`src/rtl/telemetry_frame_tx_if.sv`:
```
`timescale 1ns/1ps
// Telemetry transmitter bus: frame request, sample inputs and serial line/status.
interface telemetry_frame_tx_if;
    logic        send;
    logic [15:0] accel;
    logic [15:0] speed;
    logic [15:0] angle;
    logic [7:0]  status;
    logic        uart_tx;
    logic        busy;
    logic        done;

    // Requester side: issues frames, watches the line and status.
    modport master (
        output send, accel, speed, angle, status,
        input  uart_tx, busy, done
    );

    // Transmitter side.
    modport slave (
        input  send, accel, speed, angle, status,
        output uart_tx, busy, done
    );
endinterface

```
`src/rtl/telemetry_frame_tx.sv`:
```
`timescale 1ns/1ps
// Telemetry frame transmitter: snapshots accel/speed/angle/status on an accepted
// send and serialises an 11-byte "ab"-headed, checksummed frame as 8N1 UART.
//
// state | meaning
// IDLE  | line high, waiting for send
// START | start bit (0) of the current byte
// DATA  | data bits d0..d7, LSB first
// STOP  | stop bit (1); next byte or end of frame
module telemetry_frame_tx #(
    parameter int          CLK_FREQ  = 50000000,
    parameter int          BAUD      = 9600,
    parameter logic [7:0]  TYPE_BYTE = 8'h74
) (
    input  logic                   clk,
    input  logic                   rst,
    telemetry_frame_tx_if.slave    bus
);

    // Bit period in clk cycles; must be at least 2.
    localparam int                 DIV       = CLK_FREQ / BAUD;
    localparam int                 CNT_W     = (DIV > 1) ? $clog2(DIV) : 1;
    localparam logic [CNT_W-1:0]   CNT_LAST  = CNT_W'(DIV - 1);
    localparam logic [3:0]         LAST_BYTE = 4'd10;

    typedef enum logic [1:0] {
        S_IDLE  = 2'd0,
        S_START = 2'd1,
        S_DATA  = 2'd2,
        S_STOP  = 2'd3
    } state_t;

    state_t           state, state_d;
    logic [CNT_W-1:0] baud_cnt;
    logic [2:0]       bit_idx;
    logic [3:0]       byte_idx;
    logic [7:0]       shift_q;
    logic [15:0]      accel_q, speed_q, angle_q;
    logic [7:0]       status_q;
    logic [7:0]       csum_q, csum_d;
    logic             tx_q, tx_d;
    logic             busy_q, done_q, done_d;
    logic             accept;
    logic             tick;
    logic [3:0]       mux_idx;
    logic [7:0]       mux_byte;

    assign tick        = (baud_cnt == CNT_LAST);
    assign bus.uart_tx = tx_q;
    assign bus.busy    = busy_q;
    assign bus.done    = done_q;

    // Checksum over the payload bytes as they are being captured; carry dropped.
    always_comb begin
        csum_d = bus.accel[15:8] + bus.accel[7:0]
               + bus.speed[15:8] + bus.speed[7:0]
               + bus.angle[15:8] + bus.angle[7:0]
               + bus.status;
    end

    // Byte selector: index of the byte about to be loaded into the shifter.
    always_comb begin
        mux_idx  = (state == S_STOP) ? (byte_idx + 4'd1) : 4'd0;
        mux_byte = csum_q;
        case (mux_idx)
            4'd0:    mux_byte = 8'h61;
            4'd1:    mux_byte = 8'h62;
            4'd2:    mux_byte = TYPE_BYTE;
            4'd3:    mux_byte = accel_q[15:8];
            4'd4:    mux_byte = accel_q[7:0];
            4'd5:    mux_byte = speed_q[15:8];
            4'd6:    mux_byte = speed_q[7:0];
            4'd7:    mux_byte = angle_q[15:8];
            4'd8:    mux_byte = angle_q[7:0];
            4'd9:    mux_byte = status_q;
            default: mux_byte = csum_q;
        endcase
    end

    // State register.
    always_ff @(posedge clk or posedge rst) begin
        if (rst) state <= S_IDLE;
        else     state <= state_d;
    end

    // Next state and next line level; the line level is registered below.
    always_comb begin
        state_d = state;
        tx_d    = tx_q;
        done_d  = 1'b0;
        accept  = 1'b0;
        case (state)
            S_IDLE: begin
                tx_d = 1'b1;
                if (bus.send) begin
                    accept  = 1'b1;
                    state_d = S_START;
                    tx_d    = 1'b0;
                end
            end
            S_START: begin
                if (tick) begin
                    state_d = S_DATA;
                    tx_d    = shift_q[0];
                end
            end
            S_DATA: begin
                if (tick) begin
                    if (bit_idx == 3'd7) begin
                        state_d = S_STOP;
                        tx_d    = 1'b1;
                    end else begin
                        tx_d    = shift_q[1];
                    end
                end
            end
            S_STOP: begin
                if (tick) begin
                    if (byte_idx == LAST_BYTE) begin
                        state_d = S_IDLE;
                        done_d  = 1'b1;
                    end else begin
                        state_d = S_START;
                        tx_d    = 1'b0;
                    end
                end
            end
            default: state_d = S_IDLE;
        endcase
    end

    // Datapath: baud timing, bit/byte counters, shifter, snapshot and outputs.
    always_ff @(posedge clk or posedge rst) begin
        if (rst) begin
            tx_q     <= 1'b1;
            busy_q   <= 1'b0;
            done_q   <= 1'b0;
            baud_cnt <= '0;
            bit_idx  <= 3'd0;
            byte_idx <= 4'd0;
            shift_q  <= 8'h00;
            accel_q  <= 16'h0000;
            speed_q  <= 16'h0000;
            angle_q  <= 16'h0000;
            status_q <= 8'h00;
            csum_q   <= 8'h00;
        end else begin
            tx_q   <= tx_d;
            busy_q <= (state_d != S_IDLE);
            done_q <= done_d;

            if (state == S_IDLE || tick) baud_cnt <= '0;
            else                         baud_cnt <= baud_cnt + CNT_W'(1);

            if (accept) begin
                accel_q  <= bus.accel;
                speed_q  <= bus.speed;
                angle_q  <= bus.angle;
                status_q <= bus.status;
                csum_q   <= csum_d;
                byte_idx <= 4'd0;
                bit_idx  <= 3'd0;
                shift_q  <= mux_byte;
            end else if (tick) begin
                case (state)
                    S_DATA: begin
                        shift_q <= {1'b0, shift_q[7:1]};
                        bit_idx <= bit_idx + 3'd1;
                    end
                    S_STOP: begin
                        if (byte_idx != LAST_BYTE) begin
                            byte_idx <= byte_idx + 4'd1;
                            shift_q  <= mux_byte;
                        end
                    end
                    default: ;
                endcase
            end
        end
    end

endmodule

```
`src/flat_wrapper.sv`:
```
// flat-port wrapper written by rule: the top's interface ports become plain ports
module telemetry_frame_tx_flat 
#(
    parameter int          CLK_FREQ  = 50000000,
    parameter int          BAUD      = 9600,
    parameter logic [7:0]  TYPE_BYTE = 8'h74
)
  (clk, rst, bus_send, bus_accel, bus_speed, bus_angle, bus_status, bus_uart_tx, bus_busy, bus_done);
  telemetry_frame_tx_if bus_i ();
  input  logic clk;
  input  logic rst;
  input wire logic [$bits(bus_i.send)-1:0] bus_send;
  input wire logic [$bits(bus_i.accel)-1:0] bus_accel;
  input wire logic [$bits(bus_i.speed)-1:0] bus_speed;
  input wire logic [$bits(bus_i.angle)-1:0] bus_angle;
  input wire logic [$bits(bus_i.status)-1:0] bus_status;
  output wire logic [$bits(bus_i.uart_tx)-1:0] bus_uart_tx;
  output wire logic [$bits(bus_i.busy)-1:0] bus_busy;
  output wire logic [$bits(bus_i.done)-1:0] bus_done;
  assign bus_i.send = bus_send;
  assign bus_i.accel = bus_accel;
  assign bus_i.speed = bus_speed;
  assign bus_i.angle = bus_angle;
  assign bus_i.status = bus_status;
  assign bus_uart_tx = bus_i.uart_tx;
  assign bus_busy = bus_i.busy;
  assign bus_done = bus_i.done;
  telemetry_frame_tx #(.CLK_FREQ(CLK_FREQ), .BAUD(BAUD), .TYPE_BYTE(TYPE_BYTE)) u_core (.clk(clk), .rst(rst), .bus(bus_i));
endmodule
```
`config.mk`:
```
export PLATFORM = asap7
export DESIGN_NAME = telemetry_frame_tx_flat
export DESIGN_NICKNAME = d
export VERILOG_FILES = /design/src/rtl/telemetry_frame_tx_if.sv /design/src/rtl/telemetry_frame_tx.sv /design/src/flat_wrapper.sv
export SDC_FILE = /design/constraint.sdc
export NUM_CORES = 1
export LEC_CHECK = 0
export ABC_AREA = 0
export CORE_ASPECT_RATIO = 1.5
export CORE_MARGIN = 1.2
export CORE_UTILIZATION = 62
export CORNER = TC
export DETAILED_ROUTE_END_ITERATION = 10
export DONT_BUFFER_PORTS = 1
export MAX_ROUTING_LAYER = M5
export PLACE_DENSITY = 0.8
export SLEW_MARGIN = 20
export SYNTH_ARGS = -nofsm -noshare
export SYNTH_HDL_FRONTEND = slang
export SYNTH_SLANG_ARGS = --single-unit
export TNS_END_PERCENT = 1
```
`constraint.sdc`:
```
# times in ps, capacitances in fF
create_clock -name clk -period 899 [get_ports clk]
set_clock_uncertainty 20 [all_clocks]
set_input_delay 89.9 -clock clk [delete_from_list [all_inputs] [get_ports clk]]
set_output_delay 89.9 -clock clk [all_outputs]
set_load 2 [all_outputs]
```
# ---- Yosys cells after proc, flatten, opt, wreduce, memory -nomap -nowiden
# Index checks and enable logic that the tools add are counted.
dict set report totals {
  in_bits 59
  mem_bits_ro 0
  ramBits 0
  reg_bits 97
  memories 0
  word_cells 89
  latchBits 0
}
dict set report op_classes {
  reduce_logical 13
  shifts 0
  muxes 33
  bitwise 0
  n_div 0
  addsub 9
  magnitude_cmp 0
  multipliers 0
  eq_ne 21
}
# operator count
set ops {}
lappend ops {{8-bit case mux with 10 select lines} 1}
lappend ops {{8-bit adder} 6}
lappend ops {{8-bit 2-to-1 mux} 3}
lappend ops {{4-bit 2-to-1 mux} 5}
lappend ops {{4-bit by 3-bit == test with 1-bit output (second input constant)} 4}
lappend ops {{8-bit case mux with 2 select lines} 1}
lappend ops {{13-bit by 1-bit adder with 13-bit output (second input constant)} 1}
lappend ops {{13-bit == test (second input constant)} 1}
lappend ops {{13-bit 2-to-1 mux} 1}
lappend ops {{4-bit == test (second input constant)} 3}
lappend ops {{1-bit 2-to-1 mux} 12}
lappend ops {{2-bit 2-to-1 mux} 5}
lappend ops {{2-bit nonzero test} 5}
lappend ops {{3-bit 2-to-1 mux} 3}
lappend ops {{4-bit by 2-bit == test with 1-bit output (second input constant)} 2}
lappend ops {{2-bit case mux with 4 select lines} 1}
lappend ops {{2-bit by 1-bit != test with 1-bit output (second input constant)} 3}
lappend ops {{3-bit AND reduction} 2}
lappend ops {{4-bit by 1-bit adder with 4-bit output (second input constant)} 1}
lappend ops {{2-bit == test (second input constant)} 2}
lappend ops {{4-bit by 1-bit == test with 1-bit output (second input constant)} 1}
lappend ops {{4-bit logical NOT} 1}
lappend ops {{4-bit != test (second input constant)} 1}
lappend ops {{1-bit case mux with 4 select lines} 1}
lappend ops {{other kinds (10)} 10}

# ---- Longest topological paths before layout
# Gate-level depths: netlist of run 1.
dict set report depth {
  depth_word 8
  ltp_mapped 15
  mapped_depth_nobuf 15
}

# ---- Worst setup path before layout of run 1
# Ideal clock, no wire load.
dict set report synth_timing {
  path_type {in2reg}
  startpoint {in bus_speed[9]}
  endpoint {reg u_core.csum_q[7]}
  arrival_ps 598.6
  slack_ps 271.8
  path_stages 14
  cell_sequence {INVx1 -> FAx1 -> INVx1 -> FAx1 -> FAx1 -> XNOR2x2 -> AND3x1 -> FAx1 -> INVx1 -> MAJx2 -> AO221x1 -> NAND2x1 -> XNOR2x2 -> AO21x1}
}
dict set report synth_between {
  elab_chain_len 5
}
# element line_no
set synth_rtl {}
lappend synth_rtl {{from (decl)} flat_wrapper.sv:14} ;# input wire logic [$bits(bus_i.speed)-1:0] bus_speed;
lappend synth_rtl {{8-bit adder (2 in series)} telemetry_frame_tx.sv:56} ;# + bus.speed[15:8] + bus.speed[7:0]
lappend synth_rtl {{8-bit adder (2 in series)} telemetry_frame_tx.sv:57} ;# + bus.angle[15:8] + bus.angle[7:0]
lappend synth_rtl {{8-bit adder} telemetry_frame_tx.sv:58} ;# + bus.status;
lappend synth_rtl {{to (signal assigned)} telemetry_frame_tx.sv:160} ;# csum_q <= csum_d;
lappend synth_rtl {{to (decl)} telemetry_frame_tx.sv:40} ;# logic [7:0] csum_q, csum_d;
# No other way between the ends.
# A chain may end at the register's enable or synchronous reset.

# ---- Worst setup path in the final report of run 1
# Ends and elaborated chain as after synthesis.

==> impl_metrics.py, run 1 <==
metrics = {
    "layout": {
        "num-nets-final": 751,
        "fraction_of_layout_cells_with_a_size_suffix_above_1": 0.276,
        "area.growth.synth_to_final_pct": 8.64,
        "antenna-diode-count": 0,
    },
    "critical_path": {
        "reg2reg_setup_slack_ps": 471,
        "crit_path_start_kind": "input pin",
        "timing.reg2reg.worst_path_depth": 6,
        "startpoint_of_the_worst_register_to_register_path": "u_core.byte_idx[0]$_DFFE_PP0P_",
        "timing.critical_path.arrival_ps": 638,
        "timing.critical_path.fanout_max": 6,
        "kind_of_end_point_of_the_critical_path": "flip-flop",
        "r2r_end": "u_core.shift_q[4]$_DFFE_PP0P_",
        "critical_path_class": "input pin to flip-flop",
        "crit_required_ps": 938,
    },
    "synthesis": {
        "synthDistinctLibCells": 36,
        "synth_async_sr_flop_share": 1.00,
        "netlist_area_um2": 86.2,
        "synth_area_per_cell_um2": 0.150,
        "ys_dominant_reg_cell": "DFFASRHQNx1_ASAP7_75t_R",
        "synthTopCellsByArea": "DFFASRHQNx1_ASAP7_75t_R 43%, OA21x2_ASAP7_75t_R 8.2%, NAND2x1_ASAP7_75t_R 8.1%, FAx1_ASAP7_75t_R 7.6%, XNOR2x2_ASAP7_75t_R 4.3%",
        "synth_top_area_cell": "DFFASRHQNx1_ASAP7_75t_R",
        "yosys.cell_count.top_type": "DFFASRHQNx1_ASAP7_75t_R",
        "yosys_warnings": 1,
        "ys_ff_latch": 97,
        "share_of_synthesized_area_occupied_by_flip_flops_and_latches": 0.426,
        "post_synth_inst_count": 576,
        "synth_top_cells_by_count": "97 x DFFASRHQNx1_ASAP7_75t_R, 80 x NAND2x1_ASAP7_75t_R, 69 x OA21x2_ASAP7_75t_R, 68 x INVx1_ASAP7_75t_R, 32 x FAx1_ASAP7_75t_R",
        "synth_top_cell_area_share": 0.426,
    },
    "cts": {
        "clock_sinks": 97,
        "cts_inserted_buffers": 9,
        "cts_buffer_depth": 2,
        "postCtsHoldBufs": 0,
        "root_buffer": "BUFx4_ASAP7_75t_R",
        "htree_num_levels": 3,
        "cts_resized": 0,
        "tritoncts": "built",
        "insertion_delay_ps": 66,
        "post_cts.repair.setup_buffers": 0,
        "clk_pin_slew_ps": 28,
    },
    "sta": {
        "report.final.hold_viol_count": 0,
        "min_period_over_period": 0.666,
        "timing.final.max_slew_violations": 0,
        "post-route-min-period_ps": 599,
        "timing_worst_slew_pin_value_ps": 187,
        "max_freq_ghz": 1.67,
        "grt_setup_unrepaired": "no",
        "fin_ws_ps": 300,
        "setup_viols_final": 0,
        "relSlewSlack": 0.415,
        "sum_of_negative_setup_slack_ps": 0,
    },
    "floorplanning": {
        "floorplan.rows": 52,
        "top_level_pins": 62,
        "chipHeight_um": 16.8,
        "dieWidth_um": 12.0,
        "initial_utilization": 0.643,
        "dieArea_um2": 203,
        "design.core.area_um2": 134,
    },
    "power": {
        "peakVddDrop_uv": 2200,
        "power.combinational.fraction": 0.464,
        "power_switching_uw": 169,
        "power.internal_uw": 312,
        "pwr_density_cell_nw_per_um2": 5130,
        "leakage_uw": 0.0606,
        "switching_share": 0.352,
        "power.clock.fraction": 0.134,
        "power_frac_seq": 0.401,
    },
    "drt": {
        "drt-pass1-iter-count": 4,
        "initialDrtViolationCount": 199,
        "route.detailed.wl_per_inst_um": 2.16,
        "post_drt_via_cell_ratio": 7.20,
        "vias": 5524,
        "drcViolationCount": 0,
        "detail-route-antenna-nets": 0,
        "final_wirelength_um": 1660,
    },
    "global_routing": {
        "largest_net_degree_at_the_start_of_global_routing": 128,
        "global_route_wire_length_before_repair_um": 2650,
        "global_route.usage.total": 0.132,
        "vias_in_the_first_global_route": 5321,
        "overflow": 0,
    },
    "min_path": {
        "holdCritPathClass": "input pin to async pin",
    },
    "placement": {
        "post-dp-hpwl_um": 1250,
        "numPortBuffers": 0,
        "pre_cts_ws_ps": 235,
        "finalWeightedCongestion": 0.649,
    },
    "status": {
        "outcome": "finished, final reports clean",
    },
    "job": {
        "maxCapViolCount": 0,
    },
}
[worst max-delay path by stage]
stage | startpoint | endpoint | slack (ps)
final | bus_speed[9] | u_core.csum_q[7]$_DFFE_PP0P_ | 300
after global routing | bus_speed[9] | u_core.csum_q[7]$_DFFE_PP0P_ | 286
after CTS | bus_speed[9] | u_core.csum_q[7]$_DFFE_PP0P_ | 304
after detailed placement | bus_speed[9] | u_core.csum_q[7]$_DFFE_PP0P_ | 235
after global placement | bus_status[1] | u_core.csum_q[7]$_DFFE_PP0P_ | 253
after floorplan | bus_speed[9] | u_core.csum_q[7]$_DFFE_PP0P_ | 272
[power groups by stage]
stage          Sequential (uW)  Clock (uW)  Combinational, uW
2_1_floorplan              190           0                208
3_3_place_gp               195           0                217
3_5_place_dp               196           0                221
4_1_cts                    193        65.5                222
5_1_grt                    195        69.0                234
6_report                   193        64.6                223
[layer usage]
layer | share of wire | routed length, um | up-vias | global-route usage
M4 | 0.10 | 168 | 66 | 0.0286
M5 | 0.060 | 99 | 0 | 0.0425
M2 | 0.30 | 493 | 3101 | 0.198
M1 | - | - | 1952 | -
M6 | 0 | 0 | 0 | -
M7 | 0 | 0 | - | -
M3 | 0.54 | 899 | 405 | 0.224
[area by class of cell]
class	count	area, um2
Clock buffer	11	1.17
Clock inverter	3	0.219
Fill cell	685	40.5
Inverter	68	3.00
Multi-Input combinational cell	383	44.1
Sequential cell	97	36.8
Tap cell	104	3.03
Tie cell	97	4.24
Timing Repair Buffer	4	1.11
[state kept, by name, summed over array words and instances (netlist names)]
name / flops
u_core.csum_q: 8
u_core.speed_q: 16
u_core.angle_q: 16
u_core.bus.uart_tx: 1
u_core.status_q: 8
u_core.accel_q: 16
u_core.state: 2
u_core.bit_idx: 3
u_core.byte_idx: 4
u_core.baud_cnt: 13
u_core.shift_q: 8
u_core.bus.busy: 1
u_core.bus.done: 1
[critical path, cell delays in order]
cell and delay [ps]:
INVx1_ASAP7_75t_R 9, FAx1_ASAP7_75t_R 59, INVx1_ASAP7_75t_R 19, FAx1_ASAP7_75t_R 59
FAx1_ASAP7_75t_R 131, XNOR2x2_ASAP7_75t_R 56, AND3x1_ASAP7_75t_R 24, FAx1_ASAP7_75t_R 33
INVx1_ASAP7_75t_R 19, MAJx2_ASAP7_75t_R 34, AO221x1_ASAP7_75t_R 32, NAND2x1_ASAP7_75t_R 15
XNOR2x2_ASAP7_75t_R 35, AO21x1_ASAP7_75t_R 20
[cells in the final DEF (no fill, tap or decap), types with 3 or more instances in the layout]
cell type / synthesis / layout
AND2x2_ASAP7_75t_R: 12 / 12
AND3x1_ASAP7_75t_R: 22 / 22
AND4x1_ASAP7_75t_R: 8 / 8
AO21x1_ASAP7_75t_R: 14 / 14
AO221x1_ASAP7_75t_R: 7 / 7
AOI21x1_ASAP7_75t_R: 3 / 3
BUFx4_ASAP7_75t_R: 0 / 9
DFFASRHQNx1_ASAP7_75t_R: 97 / 97
FAx1_ASAP7_75t_R: 32 / 32
INVx1_ASAP7_75t_R: 68 / 67
INVx3_ASAP7_75t_R: 0 / 4
MAJx2_ASAP7_75t_R: 4 / 4
NAND2x1_ASAP7_75t_R: 80 / 80
NOR2x1_ASAP7_75t_R: 10 / 10
OA211x2_ASAP7_75t_R: 17 / 17
OA21x2_ASAP7_75t_R: 69 / 69
OA222x2_ASAP7_75t_R: 6 / 6
OA22x2_ASAP7_75t_R: 13 / 13
OAI21x1_ASAP7_75t_R: 10 / 10
OR2x2_ASAP7_75t_R: 14 / 14
OR3x1_ASAP7_75t_R: 5 / 5
OR4x1_ASAP7_75t_R: 12 / 12
OR5x1_ASAP7_75t_R: 6 / 6
TIEHIx1_ASAP7_75t_R: 1 / 97
XNOR2x2_ASAP7_75t_R: 23 / 23
XOR2x2_ASAP7_75t_R: 4 / 4
[stage by stage]
stage / area, um2 / utilization / hold WS, ps / instances / power [uW]
2_1_floorplan: 90.4 / - / 34.0 / 672 / 398
3_3_place_gp: 91.4 / 0.681 / 35.9 / 751 / 412
3_5_place_dp: 91.4 / 0.681 / 37.5 / 751 / 417
4_1_cts: 92.8 / 0.692 / 3.19 / 765 / 480
5_1_grt: 93.7 / 0.698 / 1.03 / 767 / 498
6_report: 93.7 / 0.698 / 1.10 / 767 / 481
[cell families after synthesis]
| family | share of synthesized area |
|---|---|
| AO/OA/AOI/OAI | 0.193 |
| other | 0.000507 |
| flip-flops | 0.426 |
| XOR/XNOR | 0.0502 |
| adder cells (fa/ha/maj) | 0.0818 |
| AND/OR/NAND/NOR | 0.187 |
| buffers and inverters | 0.0612 |
(Power assumes the default switching activity.)
==> inputs of run 2 (changes only) <==
==> constraint.sdc (replaced) <==
# times in ps, capacitances in fF
create_clock -name clk -period 622 [get_ports clk]
set_clock_uncertainty 20 [all_clocks]
set_input_delay 62.2 -clock clk [delete_from_list [all_inputs] [get_ports clk]]
set_output_delay 62.2 -clock clk [all_outputs]
set_load 2 [all_outputs]
==> run 2 against run 1 <==
Sequential power up 45%. Cell count rose by 15%. Worst setup slack lost 230 ps. Hold slack better by 4.5 ps. First-iteration DRC count fell by 9.0%. Power is 57% higher. Sequential share of layout area decreased by 3.4 points. Clock-buffer cell count grew 2. Via count up 8.5%. Flip-flop and latch count unchanged. Non-clock buffer count increased by 114. Critical endpoint unchanged.
==> impl_metrics.py, run 2 (synthesis gave the netlist of run 1 again) <==
metrics = {
    "power": {
        "pwr_density_cell_nw_per_um2": 7370,
        "post-layout-total-power_uw": 756,
        "peakVddDrop_uv": 2660,
        "leakage_uw": 0.0697,
    },
    "sta": {
        "relSlewSlack": 0.366,
        "post-route-min-period_ps": 552,
        "timing.final.max_slew_violations": 0,
        "setup_viols_final": 0,
        "grt_setup_unrepaired": "no",
        "report.final.hold_viol_count": 0,
        "timing_worst_slew_pin_value_ps": 203,
        "min_period_over_period": 0.888,
        "max_freq_ghz": 1.81,
        "hold_ws_ps": 5.62,
        "sum_of_negative_setup_slack_ps": 0,
    },
    "layout": {
        "fraction_of_layout_cells_with_a_size_suffix_above_1": 0.384,
        "antenna-diode-count": 0,
        "num-nets-final": 865,
        "post-route-util": 0.764,
        "largest_registers": "u_core.accel_q (16), u_core.angle_q (16), u_core.speed_q (16)",
        "area.growth.synth_to_final_pct": 18.9,
        "final_cell_mix": "112 x BUFx2_ASAP7_75t_R, 97 x DFFASRHQNx1_ASAP7_75t_R, 97 x TIEHIx1_ASAP7_75t_R, 80 x NAND2x1_ASAP7_75t_R, 69 x OA21x2_ASAP7_75t_R",
        "commonest_non_fill_non_tap_cell_in_the_layout": "BUFx2_ASAP7_75t_R",
        "final_cells": 883,
    },
    "placement": {
        "post-dp-hpwl_um": 1240,
        "dp.cells": 753,
        "numPortBuffers": 0,
        "finalWeightedCongestion": 0.645,
    },
    "drt": {
        "drcViolationCount": 0,
        "route.detailed.wl_per_inst_um": 2.02,
        "post_drt_via_cell_ratio": 6.79,
        "vias": 5994,
        "final_wirelength_um": 1790,
        "detail-route-antenna-nets": 0,
        "initialDrtViolationCount": 181,
        "drt-pass1-iter-count": 4,
    },
    "critical_path": {
        "timing.critical_path.fanout_max": 2,
        "kind_of_end_point_of_the_critical_path": "flip-flop",
        "timing.critical_path.arrival_ps": 593,
        "timing.reg2reg.worst_path_depth": 6,
        "critical_path_class": "input pin to flip-flop",
        "crit_required_ps": 662,
        "crit_path_start_kind": "input pin",
    },
    "global_routing": {
        "vias_in_the_first_global_route": 5852,
        "global_route_wire_length_before_repair_um": 2910,
        "global_route.usage.total": 0.143,
        "largest_net_degree_at_the_start_of_global_routing": 127,
        "overflow": 0,
    },
    "floorplanning": {
        "design.core.area_um2": 134,
        "dieWidth_um": 12.0,
        "initial_utilization": 0.643,
        "chipHeight_um": 16.8,
        "floorplan.rows": 52,
        "dieArea_um2": 203,
        "top_level_pins": 62,
    },
    "min_path": {
        "holdCritPathClass": "input pin to flip-flop",
        "min_path_cells": 4,
    },
    "cts": {
        "tritoncts": "built",
        "htree_num_levels": 3,
        "insertion_delay_ps": 66,
        "clk_pin_slew_ps": 28,
        "root_buffer": "BUFx4_ASAP7_75t_R",
        "clock_sinks": 97,
        "cts_inserted_buffers": 9,
        "cts_buffer_depth": 2,
    },
    "status": {
        "outcome": "finished, final reports clean",
    },
    "job": {
        "maxCapViolCount": 0,
    },
}
run 2: changes by cell type in the layout (fill, tap and decap cells not counted), sizes merged:
cell,change
BUF,+116
run 2: layout make-up:
type                            instances  area [um2]
Clock buffer                           13        1.68
Timing Repair Buffer                  118        9.45
Sequential cell                        97        36.8
Fill cell                             598        31.6
Multi-Input combinational cell        383        44.1
Tap cell                              104        3.03
Inverter                               68        3.00
Tie cell                               97        4.24
Clock inverter                          3       0.233
run 2: metal layers:
metal | GRT usage | up-vias | wire length (um)
M7 | - | - | 0
M6 | - | 0 | 0
M5 | 0.0385 | 0 | 82
M4 | 0.0249 | 65 | 169
M3 | 0.254 | 398 | 1010
M2 | 0.215 | 3349 | 522
M1 | - | 2182 | -
run 2: timing repair:
action                                  CTS  global route
hold buffers                            112             0
hold endpoints to repair                 72             0
setup buffers                             0             0
resized for setup                         0             0
endpoints found under the setup margin    0             0
run 2: worst paths after layout:
check                                            endpoint                            from  slack, ps
hold / removal             u_core.bus.uart_tx$_DFFE_PP1P_                        bus_send          6
setup reg to reg            u_core.shift_q[4]$_DFFE_PP0P_  u_core.byte_idx[0]$_DFFE_PP0P_        197
hold reg to reg             u_core.shift_q[0]$_DFFE_PP0P_   u_core.shift_q[0]$_DFFE_PP0P_         34
min in group asynchronous  u_core.status_q[6]$_DFFE_PP0P_                             rst         10
max in group asynchronous  u_core.byte_idx[3]$_DFFE_PP0P_                             rst        431
setup / recovery             u_core.csum_q[7]$_DFFE_PP0P_                   bus_speed[10]         70
run 2: critical path, stage by stage:
cell and delay (ps):
INVx1_ASAP7_75t_R 10, FAx1_ASAP7_75t_R 55, INVx1_ASAP7_75t_R 21, FAx1_ASAP7_75t_R 76, FAx1_ASAP7_75t_R 84, INVx1_ASAP7_75t_R 21
FAx1_ASAP7_75t_R 48, INVx1_ASAP7_75t_R 24, FAx1_ASAP7_75t_R 35, INVx1_ASAP7_75t_R 18, MAJx2_ASAP7_75t_R 34, AO221x1_ASAP7_75t_R 33
NAND2x1_ASAP7_75t_R 15, XNOR2x2_ASAP7_75t_R 35, AO21x1_ASAP7_75t_R 20
run 2: where the power goes:
| part | internal [uW] | switching, uW | leakage [uW] |
|---|---|---|---|
| registers | 236 | 43.4 | 0.0175 |
| clock network | 52.4 | 61.5 | 0.00242 |
| logic | 209 | 154 | 0.0498 |
| total | 497 | 259 | 0.0697 |
run 2: per-stage QoR:
| stage | setup slack (ps) | area (um2) |
|---|---|---|
| 6_report | 69.5 | 103 |
| 5_1_grt | 46.8 | 103 |
| 4_1_cts | 80.9 | 102 |
| 3_5_place_dp | 11.0 | 91.6 |
| 3_3_place_gp | 18.5 | 91.6 |
| 2_1_floorplan | 22.5 | 90.4 |
==> inputs of run 3 (changes only) <==
--- a/config.mk
+++ b/config.mk
@@ -5,7 +5,7 @@
 export SDC_FILE = /design/constraint.sdc
 export NUM_CORES = 1
 export LEC_CHECK = 0
-export ABC_AREA = 0
+export ABC_AREA = 1
 export CORE_ASPECT_RATIO = 1.5
 export CORE_MARGIN = 1.2
 export CORE_UTILIZATION = 62
==> run 3 against run 2 <==
The run now ends with negative hold slack unresolved. Global-route usage rose by 0.53 points. Clock-buffer cell count is 2 lower. Hold slack got worse by 9.5 ps. Sequential share of layout area decreased by 2.5 points. Cell count rose by 13%. Design area up 7.4%. Core utilization is 2.2 points lower. Critical path depth fell by 4. Flip-flop and latch count unchanged. Power is 19% lower. Combinational power decreased by 19%. Via count rose by 7.4%. Critical path type unchanged. Largest power group unchanged.
==> impl_metrics.py, run 3 <==
metrics = {
    "cts": {
        "htree_num_levels": 3,
        "cts_buffer_depth": 2,
        "clock_sinks": 97,
        "cts_inserted_buffers": 9,
        "clk_pin_slew_ps": 29,
        "root_buffer": "BUFx4_ASAP7_75t_R",
        "cts_resized": 0,
        "postCtsHoldBufs": 114,
        "tritoncts": "built",
        "insertion_delay_ps": 68,
        "post_cts.repair.setup_buffers": 0,
    },
    "drt": {
        "routed-wl-m3_um": 1120,
        "final_wirelength_um": 1940,
        "drt-pass1-iter-count": 4,
        "wirelength_m2_um": 569,
        "drcViolationCount": 0,
        "detail-route-antenna-nets": 0,
        "post_drt_via_cell_ratio": 6.44,
        "vias": 6438,
        "initialDrtViolationCount": 110,
        "wl_m4_um": 181,
        "route.detailed.wl_per_inst_um": 1.94,
    },
    "global_routing": {
        "largest_net_degree_at_the_start_of_global_routing": 128,
        "vias_in_the_first_global_route": 6408,
        "global_route_wire_length_before_repair_um": 3160,
        "global_route.usage.total": 0.149,
        "overflow": 0,
    },
    "critical_path": {
        "crit_required_ps": 648,
        "reg2reg_setup_slack_ps": 206,
        "worstPathCellList": "FAx1, FAx1, FAx1, FAx1, NAND2x1, INVx1, AO21x1, OR2x2, OA21x2, XOR2x2, OAI21x1",
        "r2r_end": "u_core.shift_q[2]$_DFFE_PP0P_",
        "critical-path-top-delay-family": "adder cells",
        "critical_path_class": "input pin to flip-flop",
        "critical_path.max_stage_delay_ps": 109,
        "timing.critical_path.arrival_ps": 572,
        "crit_path_start_kind": "input pin",
        "path_buf_inv": 1,
        "worst_path_most_repeated_cell": "FAx1_ASAP7_75t_R",
        "startpoint_of_the_worst_register_to_register_path": "u_core.state[1]$_DFF_PP0_",
        "timing.critical_path.slowest_stage_cell": "FAx1_ASAP7_75t_R",
        "kind_of_end_point_of_the_critical_path": "flip-flop",
        "timing.reg2reg.worst_path_depth": 9,
        "timing.critical_path.fanout_max": 2,
    },
    "synthesis": {
        "post_synth_inst_count": 683,
        "yosys.cell_count.top_type": "INVx1_ASAP7_75t_R",
        "synth_top_cell_area_share": 0.393,
        "netlist_area_um2": 93.7,
        "yosys_warnings": 1,
        "ys_dominant_reg_cell": "DFFASRHQNx1_ASAP7_75t_R",
        "synth_top_cells_by_count": "122 x INVx1_ASAP7_75t_R, 98 x NOR2x1_ASAP7_75t_R, 97 x DFFASRHQNx1_ASAP7_75t_R, 70 x AO21x1_ASAP7_75t_R, 49 x NAND2x1_ASAP7_75t_R",
        "synth_area_per_cell_um2": 0.137,
        "synth_top_area_cell": "DFFASRHQNx1_ASAP7_75t_R",
        "ys_ff_latch": 97,
        "synthTopCellsByArea": "DFFASRHQNx1_ASAP7_75t_R 39%, NOR2x1_ASAP7_75t_R 9.2%, FAx1_ASAP7_75t_R 7.0%, AO21x1_ASAP7_75t_R 6.5%, INVx1_ASAP7_75t_R 5.7%",
        "synth_async_sr_flop_share": 1.00,
        "share_of_synthesized_area_occupied_by_flip_flops_and_latches": 0.393,
        "synthDistinctLibCells": 41,
    },
    "power": {
        "peakVddDrop_uv": 2770,
        "post-layout-total-power_uw": 611,
        "pwr_density_cell_nw_per_um2": 5550,
        "leakage_uw": 0.0753,
    },
    "status": {
        "violated_checks": "negative hold slack",
        "outcome": "complete, but fails checks",
    },
    "layout": {
        "antenna-diode-count": 0,
        "commonest_non_fill_non_tap_cell_in_the_layout": "INVx1_ASAP7_75t_R",
        "final_cell_mix": "121 x INVx1_ASAP7_75t_R, 114 x BUFx2_ASAP7_75t_R, 98 x NOR2x1_ASAP7_75t_R, 97 x DFFASRHQNx1_ASAP7_75t_R, 97 x TIEHIx1_ASAP7_75t_R",
        "area.growth.synth_to_final_pct": 17.6,
        "fraction_of_layout_cells_with_a_size_suffix_above_1": 0.246,
        "final_cells": 1000,
        "layout.area.seq_um2": 36.8,
        "num-nets-final": 976,
        "largest_registers": "u_core.accel_q (16), u_core.angle_q (16), u_core.speed_q (16)",
        "multi_input_area_um2": 49.0,
        "n_fill_cell": 680,
    },
    "sta": {
        "report.final.hold_viol_count": 4,
        "sum_of_negative_setup_slack_ps": 0,
        "timing_worst_slew_pin_value_ps": 223,
        "hold_ws_ps": -3.85,
        "min_period_over_period": 0.878,
        "max_freq_ghz": 1.83,
        "relSlewSlack": 0.304,
        "grt_setup_unrepaired": "no",
        "post-route-min-period_ps": 546,
        "timing.final.max_slew_violations": 0,
        "setup_viols_final": 0,
        "fin_ws_ps": 75.9,
    },
    "floorplanning": {
        "chipHeight_um": 17.5,
        "floorplan.rows": 55,
        "top_level_pins": 62,
        "initial_utilization": 0.631,
        "dieWidth_um": 12.4,
        "design.core.area_um2": 148,
        "dieArea_um2": 217,
    },
    "placement": {
        "numPortBuffers": 0,
        "pre_cts_ws_ps": -1.79,
        "finalWeightedCongestion": 0.664,
        "post-dp-hpwl_um": 1390,
        "dp.cells": 868,
    },
    "min_path": {
        "holdCritPathClass": "input pin to async pin",
    },
    "job": {
        "maxCapViolCount": 0,
    },
}
## run 3: cell count changes after synthesis, sizes merged, moves of 17 or more
cell / before / now
NOR2: 10 / 105
INV: 68 / 127
AO21: 14 / 70
OA21: 69 / 13
NAND2: 80 / 57
OAI21: 10 / 28
XNOR2: 23 / 5
OA211: 17 / 0
## run 3: power by group
group          internal, uW  total [uW]  switching [uW]
Combinational           149         293             143
Clock                  42.6         108            65.7
Sequential              187         210            23.2
Total                   379         611             232
## run 3: area by class of cell
cell class | instances | area share
Multi-Input combinational cell | 435 | 0.445
Sequential cell | 97 | 0.334
Timing Repair Buffer | 118 | 0.0855
Inverter | 127 | 0.0523
Tie cell | 97 | 0.0385
Tap cell | 110 | 0.0291
Clock buffer | 11 | 0.0118
Clock inverter | 5 | 0.00410
## run 3: stage by stage
step                      area [um2]   util
after floorplan                 97.9      -
after global placement          99.2  0.669
after detailed placement        99.2  0.669
after CTS                        109  0.737
after global routing             110  0.743
final                            110  0.743
## run 3: worst max-delay path by stage
stage                     slack [ps]  cells after the start           from                      endpoint
after floorplan                   82                     15  bus_speed[12]  u_core.csum_q[7]$_DFFE_PP0P_
after global placement            -5                     11  bus_status[3]  u_core.csum_q[7]$_DFFE_PP0P_
final                             76                     11  bus_status[3]  u_core.csum_q[7]$_DFFE_PP0P_
after CTS                         72                     11  bus_status[3]  u_core.csum_q[7]$_DFFE_PP0P_
after detailed placement          -2                     11  bus_status[3]  u_core.csum_q[7]$_DFFE_PP0P_
after global routing              59                     11  bus_status[3]  u_core.csum_q[7]$_DFFE_PP0P_
## run 3: cell families (layout without fill, tap and decap cells)
family                     after synthesis  after routing  synth area share
xor gates and xnor gates                24             24            0.0413
DFF                                     97             97             0.393
adders and majority gates               33             33            0.0711
AOI/OAI and AO/OA                      144            144             0.163
and+or+nand+nor                        234            234             0.248
other                                    1             97          0.000467
buffers and inverters                  150            261            0.0836
## run 3: routing by layer
metal	global-route usage	part of all wire	vias up
M1	-	-	2371
M2	0.226	0.29	3599
M3	0.268	0.58	418
M4	0.0246	0.093	50
M5	0.0291	0.034	0
M6	-	0	0
M7	-	0	-
